### src/rtl/regfile_access_ctrl_if.sv
// Bus bundle between regfile_access_ctrl and its neighbours:
// issue requests, execute writebacks, register_block strobes and the operand buffer.
interface regfile_access_ctrl_if #(
  parameter int unsigned NUM_LANES = 8,
  parameter int unsigned NUM_REGS  = 64,
  parameter int unsigned DATA_W    = 32,
  parameter int unsigned NUM_WARPS = 8,
  parameter int unsigned TAG_W     = 4
);
  localparam int unsigned AW  = $clog2(NUM_REGS);
  localparam int unsigned WW  = $clog2(NUM_WARPS);
  localparam int unsigned LDW = NUM_LANES * DATA_W;

  logic                 iss_valid;
  logic                 iss_ready;
  logic [WW-1:0]        iss_warp;
  logic [AW-1:0]        iss_rs0;
  logic [AW-1:0]        iss_rs1;
  logic                 iss_use_rs1;
  logic [NUM_LANES-1:0] iss_lane_mask;
  logic [TAG_W-1:0]     iss_tag;

  logic                 wb_valid;
  logic                 wb_ready;
  logic [WW-1:0]        wb_warp;
  logic [AW-1:0]        wb_rd;
  logic [NUM_LANES-1:0] wb_lane_mask;
  logic [LDW-1:0]       wb_data;

  logic [NUM_LANES-1:0] rb_read_en_0;
  logic [NUM_LANES-1:0] rb_read_en_1;
  logic [AW-1:0]        rb_raddr_0;
  logic [AW-1:0]        rb_raddr_1;
  logic [NUM_LANES-1:0] rb_write_en;
  logic [AW-1:0]        rb_waddr;
  logic [LDW-1:0]       rb_wdata;
  logic [WW-1:0]        rb_warp_sel;
  logic [LDW-1:0]       rb_rdata_0;
  logic [LDW-1:0]       rb_rdata_1;

  logic                 op_valid;
  logic                 op_ready;
  logic [LDW-1:0]       op_src0;
  logic [LDW-1:0]       op_src1;
  logic [WW-1:0]        op_warp;
  logic [TAG_W-1:0]     op_tag;

  // Controller side
  modport slave (
    input  iss_valid, iss_warp, iss_rs0, iss_rs1, iss_use_rs1, iss_lane_mask, iss_tag,
    output iss_ready,
    input  wb_valid, wb_warp, wb_rd, wb_lane_mask, wb_data,
    output wb_ready,
    output rb_read_en_0, rb_read_en_1, rb_raddr_0, rb_raddr_1,
    output rb_write_en, rb_waddr, rb_wdata, rb_warp_sel,
    input  rb_rdata_0, rb_rdata_1,
    output op_valid, op_src0, op_src1, op_warp, op_tag,
    input  op_ready
  );

  // Environment side (issue, execute, register_block)
  modport master (
    output iss_valid, iss_warp, iss_rs0, iss_rs1, iss_use_rs1, iss_lane_mask, iss_tag,
    input  iss_ready,
    output wb_valid, wb_warp, wb_rd, wb_lane_mask, wb_data,
    input  wb_ready,
    input  rb_read_en_0, rb_read_en_1, rb_raddr_0, rb_raddr_1,
    input  rb_write_en, rb_waddr, rb_wdata, rb_warp_sel,
    output rb_rdata_0, rb_rdata_1,
    input  op_valid, op_src0, op_src1, op_warp, op_tag,
    output op_ready
  );
endinterface

### src/rtl/regfile_access_ctrl.sv
// Register-file access controller: arbitrates writebacks against operand fetches on the
// shared warp selector, bypasses same-cycle writes into reads, and buffers one operand set.
module regfile_access_ctrl #(
  parameter int unsigned NUM_LANES    = 8,
  parameter int unsigned NUM_REGS     = 64,
  parameter int unsigned DATA_W       = 32,
  parameter int unsigned NUM_WARPS    = 8,
  parameter int unsigned TAG_W        = 4,
  parameter int unsigned STARVE_LIMIT = 4
) (
  input  logic                   clk,
  input  logic                   rst,
  regfile_access_ctrl_if.slave   bus
);
  localparam int unsigned AW  = $clog2(NUM_REGS);
  localparam int unsigned WW  = $clog2(NUM_WARPS);
  localparam int unsigned LDW = NUM_LANES * DATA_W;
  localparam int unsigned SW  = $clog2(STARVE_LIMIT + 1);

  logic                 w_buf_free;
  logic                 w_rd_ok;
  logic                 w_force_rd;
  logic                 w_wb_ready;
  logic                 w_iss_ready;
  logic                 w_rd1_en;
  logic [NUM_LANES-1:0] w_read_en_0;
  logic [NUM_LANES-1:0] w_read_en_1;
  logic [AW-1:0]        w_raddr_0;
  logic [AW-1:0]        w_raddr_1;
  logic [NUM_LANES-1:0] w_write_en;
  logic [AW-1:0]        w_waddr;
  logic [LDW-1:0]       w_wdata;
  logic [WW-1:0]        w_warp_sel;
  logic [LDW-1:0]       w_src0;
  logic [LDW-1:0]       w_src1;

  logic [SW-1:0]        r_starve_cnt;
  logic                 r_op_valid;
  logic [LDW-1:0]       r_op_src0;
  logic [LDW-1:0]       r_op_src1;
  logic [WW-1:0]        r_op_warp;
  logic [TAG_W-1:0]     r_op_tag;

  // Grant: writes win unless the read is starved; same-warp read and write share the selector
  always_comb begin
    w_buf_free  = !r_op_valid || bus.op_ready;
    w_rd_ok     = bus.iss_valid && w_buf_free;
    w_force_rd  = (r_starve_cnt == SW'(STARVE_LIMIT));
    w_wb_ready  = bus.wb_valid && !w_force_rd && !rst;
    w_iss_ready = w_rd_ok && !rst &&
                  (!w_wb_ready || (bus.wb_warp == bus.iss_warp) || w_force_rd);
    w_rd1_en    = w_iss_ready && bus.iss_use_rs1;
  end

  // register_block strobes, addresses and data; everything zero when not granted
  always_comb begin
    w_read_en_0 = '0;
    w_read_en_1 = '0;
    w_raddr_0   = '0;
    w_raddr_1   = '0;
    w_write_en  = '0;
    w_waddr     = '0;
    w_wdata     = '0;
    w_warp_sel  = '0;
    if (w_wb_ready) begin
      w_write_en = bus.wb_lane_mask;
      w_waddr    = bus.wb_rd;
      w_wdata    = bus.wb_data;
      w_warp_sel = bus.wb_warp;
    end else if (w_iss_ready) begin
      w_warp_sel = bus.iss_warp;
    end
    if (w_iss_ready) begin
      w_read_en_0 = bus.iss_lane_mask;
      w_raddr_0   = bus.iss_rs0;
    end
    if (w_rd1_en) begin
      w_read_en_1 = bus.iss_lane_mask;
      w_raddr_1   = bus.iss_rs1;
    end
  end

  // Operand select per lane: inactive lanes zero, same-cycle writes bypass the array
  always_comb begin
    w_src0 = '0;
    w_src1 = '0;
    for (int unsigned i = 0; i < NUM_LANES; i++) begin
      if (bus.iss_lane_mask[i]) begin
        if (w_wb_ready && bus.wb_lane_mask[i] && (bus.wb_rd == bus.iss_rs0))
          w_src0[i*DATA_W +: DATA_W] = bus.wb_data[i*DATA_W +: DATA_W];
        else
          w_src0[i*DATA_W +: DATA_W] = bus.rb_rdata_0[i*DATA_W +: DATA_W];
        if (bus.iss_use_rs1) begin
          if (w_wb_ready && bus.wb_lane_mask[i] && (bus.wb_rd == bus.iss_rs1))
            w_src1[i*DATA_W +: DATA_W] = bus.wb_data[i*DATA_W +: DATA_W];
          else
            w_src1[i*DATA_W +: DATA_W] = bus.rb_rdata_1[i*DATA_W +: DATA_W];
        end
      end
    end
  end

  // Count consecutive cycles a ready-to-go read loses to a write
  always_ff @(posedge clk) begin
    if (rst) begin
      r_starve_cnt <= '0;
    end else if (!bus.iss_valid || w_iss_ready) begin
      r_starve_cnt <= '0;
    end else if (w_rd_ok && !w_force_rd) begin
      r_starve_cnt <= r_starve_cnt + SW'(1);
    end
  end

  // One-entry operand buffer; accept and drain in the same cycle keeps it full
  always_ff @(posedge clk) begin
    if (rst) begin
      r_op_valid <= 1'b0;
      r_op_src0  <= '0;
      r_op_src1  <= '0;
      r_op_warp  <= '0;
      r_op_tag   <= '0;
    end else if (w_iss_ready) begin
      r_op_valid <= 1'b1;
      r_op_src0  <= w_src0;
      r_op_src1  <= w_src1;
      r_op_warp  <= bus.iss_warp;
      r_op_tag   <= bus.iss_tag;
    end else if (bus.op_ready) begin
      r_op_valid <= 1'b0;
    end
  end

  assign bus.iss_ready    = w_iss_ready;
  assign bus.wb_ready     = w_wb_ready;
  assign bus.rb_read_en_0 = w_read_en_0;
  assign bus.rb_read_en_1 = w_read_en_1;
  assign bus.rb_raddr_0   = w_raddr_0;
  assign bus.rb_raddr_1   = w_raddr_1;
  assign bus.rb_write_en  = w_write_en;
  assign bus.rb_waddr     = w_waddr;
  assign bus.rb_wdata     = w_wdata;
  assign bus.rb_warp_sel  = w_warp_sel;
  assign bus.op_valid     = r_op_valid;
  assign bus.op_src0      = r_op_src0;
  assign bus.op_src1      = r_op_src1;
  assign bus.op_warp      = r_op_warp;
  assign bus.op_tag       = r_op_tag;
endmodule

### src/flat_wrapper.sv
// flat-port wrapper written by rule: the top's interface ports become plain ports
module regfile_access_ctrl_flat 
#(
  parameter int unsigned NUM_LANES    = 8,
  parameter int unsigned NUM_REGS     = 64,
  parameter int unsigned DATA_W       = 32,
  parameter int unsigned NUM_WARPS    = 8,
  parameter int unsigned TAG_W        = 4,
  parameter int unsigned STARVE_LIMIT = 4
)
  (clk, rst, bus_iss_valid, bus_iss_warp, bus_iss_rs0, bus_iss_rs1, bus_iss_use_rs1, bus_iss_lane_mask, bus_iss_tag, bus_iss_ready, bus_wb_valid, bus_wb_warp, bus_wb_rd, bus_wb_lane_mask, bus_wb_data, bus_wb_ready, bus_rb_read_en_0, bus_rb_read_en_1, bus_rb_raddr_0, bus_rb_raddr_1, bus_rb_write_en, bus_rb_waddr, bus_rb_wdata, bus_rb_warp_sel, bus_rb_rdata_0, bus_rb_rdata_1, bus_op_valid, bus_op_src0, bus_op_src1, bus_op_warp, bus_op_tag, bus_op_ready);
  regfile_access_ctrl_if #(.NUM_LANES(NUM_LANES), .NUM_REGS(NUM_REGS), .DATA_W(DATA_W), .NUM_WARPS(NUM_WARPS), .TAG_W(TAG_W)) bus_i ();
  input  logic clk;
  input  logic rst;
  input wire logic [$bits(bus_i.iss_valid)-1:0] bus_iss_valid;
  input wire logic [$bits(bus_i.iss_warp)-1:0] bus_iss_warp;
  input wire logic [$bits(bus_i.iss_rs0)-1:0] bus_iss_rs0;
  input wire logic [$bits(bus_i.iss_rs1)-1:0] bus_iss_rs1;
  input wire logic [$bits(bus_i.iss_use_rs1)-1:0] bus_iss_use_rs1;
  input wire logic [$bits(bus_i.iss_lane_mask)-1:0] bus_iss_lane_mask;
  input wire logic [$bits(bus_i.iss_tag)-1:0] bus_iss_tag;
  output wire logic [$bits(bus_i.iss_ready)-1:0] bus_iss_ready;
  input wire logic [$bits(bus_i.wb_valid)-1:0] bus_wb_valid;
  input wire logic [$bits(bus_i.wb_warp)-1:0] bus_wb_warp;
  input wire logic [$bits(bus_i.wb_rd)-1:0] bus_wb_rd;
  input wire logic [$bits(bus_i.wb_lane_mask)-1:0] bus_wb_lane_mask;
  input wire logic [$bits(bus_i.wb_data)-1:0] bus_wb_data;
  output wire logic [$bits(bus_i.wb_ready)-1:0] bus_wb_ready;
  output wire logic [$bits(bus_i.rb_read_en_0)-1:0] bus_rb_read_en_0;
  output wire logic [$bits(bus_i.rb_read_en_1)-1:0] bus_rb_read_en_1;
  output wire logic [$bits(bus_i.rb_raddr_0)-1:0] bus_rb_raddr_0;
  output wire logic [$bits(bus_i.rb_raddr_1)-1:0] bus_rb_raddr_1;
  output wire logic [$bits(bus_i.rb_write_en)-1:0] bus_rb_write_en;
  output wire logic [$bits(bus_i.rb_waddr)-1:0] bus_rb_waddr;
  output wire logic [$bits(bus_i.rb_wdata)-1:0] bus_rb_wdata;
  output wire logic [$bits(bus_i.rb_warp_sel)-1:0] bus_rb_warp_sel;
  input wire logic [$bits(bus_i.rb_rdata_0)-1:0] bus_rb_rdata_0;
  input wire logic [$bits(bus_i.rb_rdata_1)-1:0] bus_rb_rdata_1;
  output wire logic [$bits(bus_i.op_valid)-1:0] bus_op_valid;
  output wire logic [$bits(bus_i.op_src0)-1:0] bus_op_src0;
  output wire logic [$bits(bus_i.op_src1)-1:0] bus_op_src1;
  output wire logic [$bits(bus_i.op_warp)-1:0] bus_op_warp;
  output wire logic [$bits(bus_i.op_tag)-1:0] bus_op_tag;
  input wire logic [$bits(bus_i.op_ready)-1:0] bus_op_ready;
  assign bus_i.iss_valid = bus_iss_valid;
  assign bus_i.iss_warp = bus_iss_warp;
  assign bus_i.iss_rs0 = bus_iss_rs0;
  assign bus_i.iss_rs1 = bus_iss_rs1;
  assign bus_i.iss_use_rs1 = bus_iss_use_rs1;
  assign bus_i.iss_lane_mask = bus_iss_lane_mask;
  assign bus_i.iss_tag = bus_iss_tag;
  assign bus_iss_ready = bus_i.iss_ready;
  assign bus_i.wb_valid = bus_wb_valid;
  assign bus_i.wb_warp = bus_wb_warp;
  assign bus_i.wb_rd = bus_wb_rd;
  assign bus_i.wb_lane_mask = bus_wb_lane_mask;
  assign bus_i.wb_data = bus_wb_data;
  assign bus_wb_ready = bus_i.wb_ready;
  assign bus_rb_read_en_0 = bus_i.rb_read_en_0;
  assign bus_rb_read_en_1 = bus_i.rb_read_en_1;
  assign bus_rb_raddr_0 = bus_i.rb_raddr_0;
  assign bus_rb_raddr_1 = bus_i.rb_raddr_1;
  assign bus_rb_write_en = bus_i.rb_write_en;
  assign bus_rb_waddr = bus_i.rb_waddr;
  assign bus_rb_wdata = bus_i.rb_wdata;
  assign bus_rb_warp_sel = bus_i.rb_warp_sel;
  assign bus_i.rb_rdata_0 = bus_rb_rdata_0;
  assign bus_i.rb_rdata_1 = bus_rb_rdata_1;
  assign bus_op_valid = bus_i.op_valid;
  assign bus_op_src0 = bus_i.op_src0;
  assign bus_op_src1 = bus_i.op_src1;
  assign bus_op_warp = bus_i.op_warp;
  assign bus_op_tag = bus_i.op_tag;
  assign bus_i.op_ready = bus_op_ready;
  regfile_access_ctrl #(.NUM_LANES(NUM_LANES), .NUM_REGS(NUM_REGS), .DATA_W(DATA_W), .NUM_WARPS(NUM_WARPS), .TAG_W(TAG_W), .STARVE_LIMIT(STARVE_LIMIT)) u_core (.clk(clk), .rst(rst), .bus(bus_i));
endmodule
### config.mk
export PLATFORM = ihp-sg13g2
export DESIGN_NAME = regfile_access_ctrl_flat
export DESIGN_NICKNAME = d
export VERILOG_FILES = /design/src/rtl/regfile_access_ctrl_if.sv /design/src/rtl/regfile_access_ctrl.sv /design/src/flat_wrapper.sv
export SDC_FILE = /design/constraint.sdc
export NUM_CORES = 2
export LEC_CHECK = 0
export BUFFER_PORTS_ARGS = -buffer_cell sg13g2_buf_2
export CAP_MARGIN = 25
export CORE_AREA = 17 17 547 550
export DETAILED_ROUTE_END_ITERATION = 12
export DIE_AREA = 0 0 564 567
export GPL_TIMING_DRIVEN = 0
export HOLD_SLACK_MARGIN = 0.03
export PLACE_DENSITY_LB_ADDON = 0.3
export SLEW_MARGIN = 20
export SYNTH_ARGS = -nofsm -noshare
export SYNTH_HDL_FRONTEND = slang
export SYNTH_SLANG_ARGS = --single-unit
### constraint.sdc
create_clock -name clk -period 1.6 [get_ports clk]
set_clock_uncertainty 0.1 [all_clocks]
set_input_delay 0.16 -clock clk [delete_from_list [all_inputs] [get_ports clk]]
set_output_delay 0.16 -clock clk [all_outputs]
set_load 0.05 [all_outputs]
After elaboration in Yosys (flattened, before gate mapping)
Cells that the tools add are included.
{ "op_classes": {"multipliers": 0, "n_reduce_logical": 42, "magnitude_cmp": 0, "n_bitwise": 0, "div_mod_pow": 0, "shifts": 0, "n_eq_ne": 4, "add_sub_neg": 1, "mux": 51} }
{ "ops": {"columns": ["operator", "n"], "rows": [
  ["2-to-1 mux 32 bit", 40],
  ["2-to-1 mux 256 bit", 1],
  ["logical AND 1 bit", 31],
  ["2-to-1 mux 8 bit", 3],
  ["2-to-1 mux 6 bit", 3],
  ["== test 6 bit", 2],
  ["2-to-1 mux 3 bit", 2],
  ["logical NOT 1 bit", 5],
  ["logical OR 1 bit", 4],
  ["adder 3 x 1 -> 3 bit, second input constant", 1],
  ["== test 3 bit", 1],
  ["== test 3 bit, second input constant", 1],
  ["2-to-1 mux 1 bit", 2],
  ["nonzero test 2 bit", 1],
  ["OR reduction 2 bit", 1]
]} }
{ "word_totals": {"romBits": 0, "reg_bits": 523, "input_bits": 818, "mem_bits_rw": 0, "memories": 0, "out_inout_bits": 823, "latchBits": 0, "word_cells": 104} }

Longest topological paths before layout
{ "logic_depth": {"depth_word": 10, "depth_mapped": 10, "depth_no_buf": 5} }

Worst setup path before layout
Ideal clock, no wire load.
{ "synth_path": {"path_kind": "input -> output", "startpoint": "input port rst", "endpoint": "output port bus_rb_wdata[254]", "arrival_time_ns": 1.170, "required_ns": 1.340, "slack_ns": 0.170, "n_path_buf": 5, "stages": 8, "path_cell_list": "buf_8 nand2b_2 a21oi_2 buf_8 buf_8 buf_8 buf_1 and2_1"} }
{ "synth_between": {"elab_chain_len": 3} }
{ "synth_lines": {"columns": ["item", "line", "rtl"], "rows": [
  ["start: declaration", "flat_wrapper.sv:14", "input logic rst;"],
  ["logical NOT 1 bit", "regfile_access_ctrl.sv:49", "w_wb_ready = bus.wb_valid && !w_force_rd && !rst;"],
  ["logical AND 1 bit", "regfile_access_ctrl.sv:49", null],
  ["named net bus_wb_ready", "flat_wrapper.sv:28", "output wire logic [$bits(bus_i.wb_ready)-1:0] bus_wb_ready;"],
  ["2-to-1 mux 256 bit", "regfile_access_ctrl.sv:65", "if (w_wb_ready) begin"],
  ["end: declaration", "flat_wrapper.sv:35", "output wire logic [$bits(bus_i.rb_wdata)-1:0] bus_rb_wdata;"]
]} }
The timed path passes the listed nets, and every way through them passes these cells.

Final worst setup path
{ "layout_path": {"startpoint": "input port bus_wb_rd[3]", "endpoint": "register u_core.r_op_src1[194], in the netlist u_core.bus.op_src1[194]"} }
{ "layout_between": {"elab_chain_len": 5} }
{ "layout_lines": {"columns": ["item", "line", "rtl"], "rows": [
  ["start: declaration", "flat_wrapper.sv:25", "input wire logic [$bits(bus_i.wb_rd)-1:0] bus_wb_rd;"],
  ["== test 6 bit", "regfile_access_ctrl.sv:94", "if (w_wb_ready && bus.wb_lane_mask[i] && (bus.wb_rd == bus.iss_rs1))"],
  ["logical AND 1 bit", "regfile_access_ctrl.sv:94", null],
  ["2-to-1 mux 32 bit", "regfile_access_ctrl.sv:94", null],
  ["2-to-1 mux 32 bit", "regfile_access_ctrl.sv:93", "if (bus.iss_use_rs1) begin"],
  ["2-to-1 mux 32 bit", "regfile_access_ctrl.sv:88", "if (bus.iss_lane_mask[i]) begin"],
  ["end signal: assignment", "regfile_access_ctrl.sv:125", "r_op_src1 <= w_src1;"],
  ["end: declaration", "regfile_access_ctrl.sv:40", "logic [LDW-1:0] r_op_src1;"]
]} }
No other way between the ends.
A chain may end at the register's enable or synchronous reset.

==> results.sh <==
export IMPL_hold_viol=0
export IMPL_crit_arrival_ps=2280
export IMPL_nFillCells=17584
export IMPL_via_per_inst=5.704
export IMPL_p_per_area_nw_per_um2=386.3
export IMPL_clkTransAtPathRegs_ps=30
export IMPL_finalCritPeriodShare=1.341
export IMPL_drt_wl_total_mm=336.5
export IMPL_drt_iter0_drc=3074
export IMPL_pre_cts_ws_ps=-1925
export IMPL_area_delta_synth_final_pct=80.32
export IMPL_violations="max-fanout violations, negative setup slack"
export IMPL_port_buffers=1639
export IMPL_slowest_delay_ps=480
export IMPL_hold_depth=4
export IMPL_die_w_microns=564
export IMPL_hp_class="in2reg"
export IMPL_rr_worst_depth=14
export IMPL_ys_warn_count=1
export IMPL_clock_latency_ps=370
export IMPL_design_area_sq_um=101800
export IMPL_grt_antenna_before_repair=29
export IMPL_min_from="bus_wb_data[94]"
export IMPL_min_period_ps=2145
export IMPL_dieArea_sq_um=319800
export IMPL_dp_hpwl_mm=279.9
export IMPL_wire_per_inst_microns=48.72
export IMPL_clockBufferDepth=3
export IMPL_max_freq_mhz=466.1
export IMPL_drc=0
export IMPL_vias=39397
export IMPL_ff2ff_setup_slack_ps=-500
export IMPL_ant_nets=0
export IMPL_ys_ff_latch=523
export IMPL_gp_congestion=0.6813
export IMPL_htree_num_levels=4
export IMPL_fin_cells=6907
export IMPL_cap_violations=0
export IMPL_hold_end="u_core.bus.op_src1[94]"
export IMPL_synth_seq_area_share=0.4538
export IMPL_finalSetupViolations=814
export IMPL_netlist_instances=3534
export IMPL_nWellTaps=0
export IMPL_rows=140
export IMPL_num_io_pins=1641
export IMPL_drive_gt1_frac=0.3172
export IMPL_finalWorstSetupSlack_ps=-545.2
export IMPL_end_kind="flip-flop"
export IMPL_die_h_microns=567
export IMPL_r2r_end="u_core.bus.op_src0[37]"
export IMPL_cp_slowest_cell="buf_1"
export IMPL_yosys_top_cells_area="dfrbpq_1 45%, mux2_1 16%, nand3_1 8.4%"
export IMPL_grt_pass1_vias=39738
export IMPL_critical_path_class="in2reg"
export IMPL_final_max_slew_violation_count=0
export IMPL_worst_pin_slew_ps=690.4
export IMPL_cpMostUsedCell="buf_1"
export IMPL_cts_root_buffer_cell="buf_16"
export IMPL_yosysTopAreaCell="dfrbpq_1"
export IMPL_cts_tree="done"
export IMPL_start_util=0.2015
export IMPL_p_total_mw=39.33
export IMPL_ys_types=27
export IMPL_outcome="complete, but fails checks"
export IMPL_avgSynthCellArea_sq_um=15.98
export IMPL_place_inst=5937
export IMPL_mappedNetlistArea_sq_um=56460
export IMPL_worstPathMaxFanout=8
export IMPL_globalRouteOverflowTotal=0
export IMPL_coreArea_sq_um=280200
export IMPL_cp_start_kind="input pin"
export IMPL_ir_worst_vdd_uv=10280
export IMPL_power_leakage_nw=12180
export IMPL_cts_made_buffers=83
export IMPL_first_pass_iters=5
export IMPL_drv_fanout=2
export IMPL_grt_util_all_layers=0.1293
export IMPL_rr_startpoint="u_core.r_starve_cnt[2]"
export IMPL_synth_top_cell_area_share=0.4538
export IMPL_path_cells="buf_2 -> xor2_1 -> nor2_1 -> buf_1 -> and4_1 -> buf_4 -> buf_8 -> buf_1 -> mux2_1 -> o21ai_1"
export IMPL_rsz0062_at_grt="yes"
export IMPL_cts_num_sinks=523
export IMPL_grt_max_degree=17
export IMPL_layout_nets=7705
export IMPL_grt_pass1_wl_mm=428.8
export IMPL_slew_headroom=0.7247
export IMPL_dpl_cell_area_sq_um=76870
export IMPL_required_ps=1730
-- worst max-delay path by stage --
| stage | start | endpoint | slack, ps | cells past startpoint |
|---|---|---|---|---|
| 2_1_floorplan | rst | bus_rb_wdata[254] | 170 | 8 |
| 3_3_place_gp | bus_wb_rd[1] | u_core.bus.op_src1[111] | -780 | 9 |
| 3_5_place_dp | rst | bus_rb_wdata[188] | -1930 | 14 |
| 4_1_cts | u_core.r_starve_cnt[2] | bus_rb_wdata[159] | -760 | 14 |
| 5_1_grt | u_core.r_starve_cnt[2] | bus_rb_wdata[156] | -800 | 14 |
| 6_report | bus_wb_rd[3] | u_core.bus.op_src1[194] | -550 | 10 |
-- cell usage after synthesis, drive strengths merged --
master  number
xnor2        3
tiehi        1
nand2b      10
nor2         4
nand3      520
dfrbpq     523
mux2       512
nor2b        3
a21o         1
nor4         2
and4         8
a21oi       16
inv        787
o21ai      513
xor2        14
nand2       29
nand4        8
buf        288
and2       292
-- registers in the layout (all words and copies together), names as in the netlist --
name                 count
u_core.bus.op_src0     256
u_core.bus.op_src1     256
u_core.bus.op_tag        4
u_core.bus.op_valid      1
u_core.bus.op_warp       3
u_core.r_starve_cnt      3
-- cell usage in the layout, fill, tap and decap left out, types with 8 or more instances in the layout --
cell | Yosys | final
nand3_1 | 520 | 520
inv_1 | 786 | 775
buf_1 | 69 | 279
nand4_1 | 8 | 8
nand2_2 | 0 | 13
and2_1 | 292 | 215
and2_2 | 0 | 77
dlygate4sd3_1 | 0 | 781
nand2_1 | 29 | 16
tiehi | 1 | 523
buf_4 | 56 | 119
buf_2 | 102 | 1476
mux2_1 | 512 | 509
xor2_1 | 14 | 14
a21oi_1 | 13 | 11
buf_16 | 24 | 198
dfrbpq_1 | 523 | 521
nand2b_1 | 9 | 9
o21ai_1 | 513 | 513
buf_8 | 37 | 279
-- per-stage QoR --
stage,TNS (ps),hold slack (ps),util
6_report,-276580,130.4,0.3634
2_1_floorplan,0,160.5,-
4_1_cts,-402660,27.60,0.3502
3_3_place_gp,-335820,174.5,0.2681
5_1_grt,-452030,40.92,0.3633
3_5_place_dp,-926010,178.8,0.2744
-- critical path: cells and delay by family --
kind | cells | cell delay [ps]
AOI/OAI and AO/OA | 1 | 90
muxes | 1 | 270
and+or+nand+nor | 2 | 490
xor gates and xnor gates | 1 | 130
buffers and inverters | 5 | 1130
-- power breakdown --
group          internal, mW  switching [mW]  total (mW)
Clock                  8.89            4.76        13.7
Combinational          3.36            3.98        7.34
Sequential             18.2           0.137        18.3
Total                  30.4            8.88        39.3
-- layer usage --
metal,GRT usage,wire (microns)
Metal3,0.2228,158100
Metal4,0.009129,17490
Metal5,0.001080,1674
Metal2,0.2905,159300
-- cell families (layout without fill, tap and decap cells) --
kind of cell,count (synthesis),count (layout),share of synthesized area
flops,523,523,0.4538
compound gates,530,530,0.08552
simple gates,876,876,0.1413
xor+xnor,17,17,0.004371
mux,512,512,0.1645
other cells,1,530,0.0001285
buf+inv,1075,3919,0.1503
-- repair_timing --
| item | 4_1_cts | 5_1_grt |
|---|---|---|
| hold buffers | 778 | 3 |
| setup endpoints to repair | 822 | 824 |
| endpoints found under the hold margin | 523 | 10 |
| gates resized for setup | 509 | 436 |
| pin swaps | 64 | 50 |
| setup buffers | 40 | 61 |
-- area by class of cell --
cell class	count	area [sq um]	share of cell area
tie	523	3796	0.03728
timing repair buffer	2753	35750	0.3511
clock buffer	98	4445	0.04366
antenna	7	38.10	0.0003743
multi-input combinational	1935	22550	0.2215
sequential	523	25620	0.2517
buffer	281	5264	0.05170
inverter	787	4342	0.04265
(Power assumes the default switching activity.)
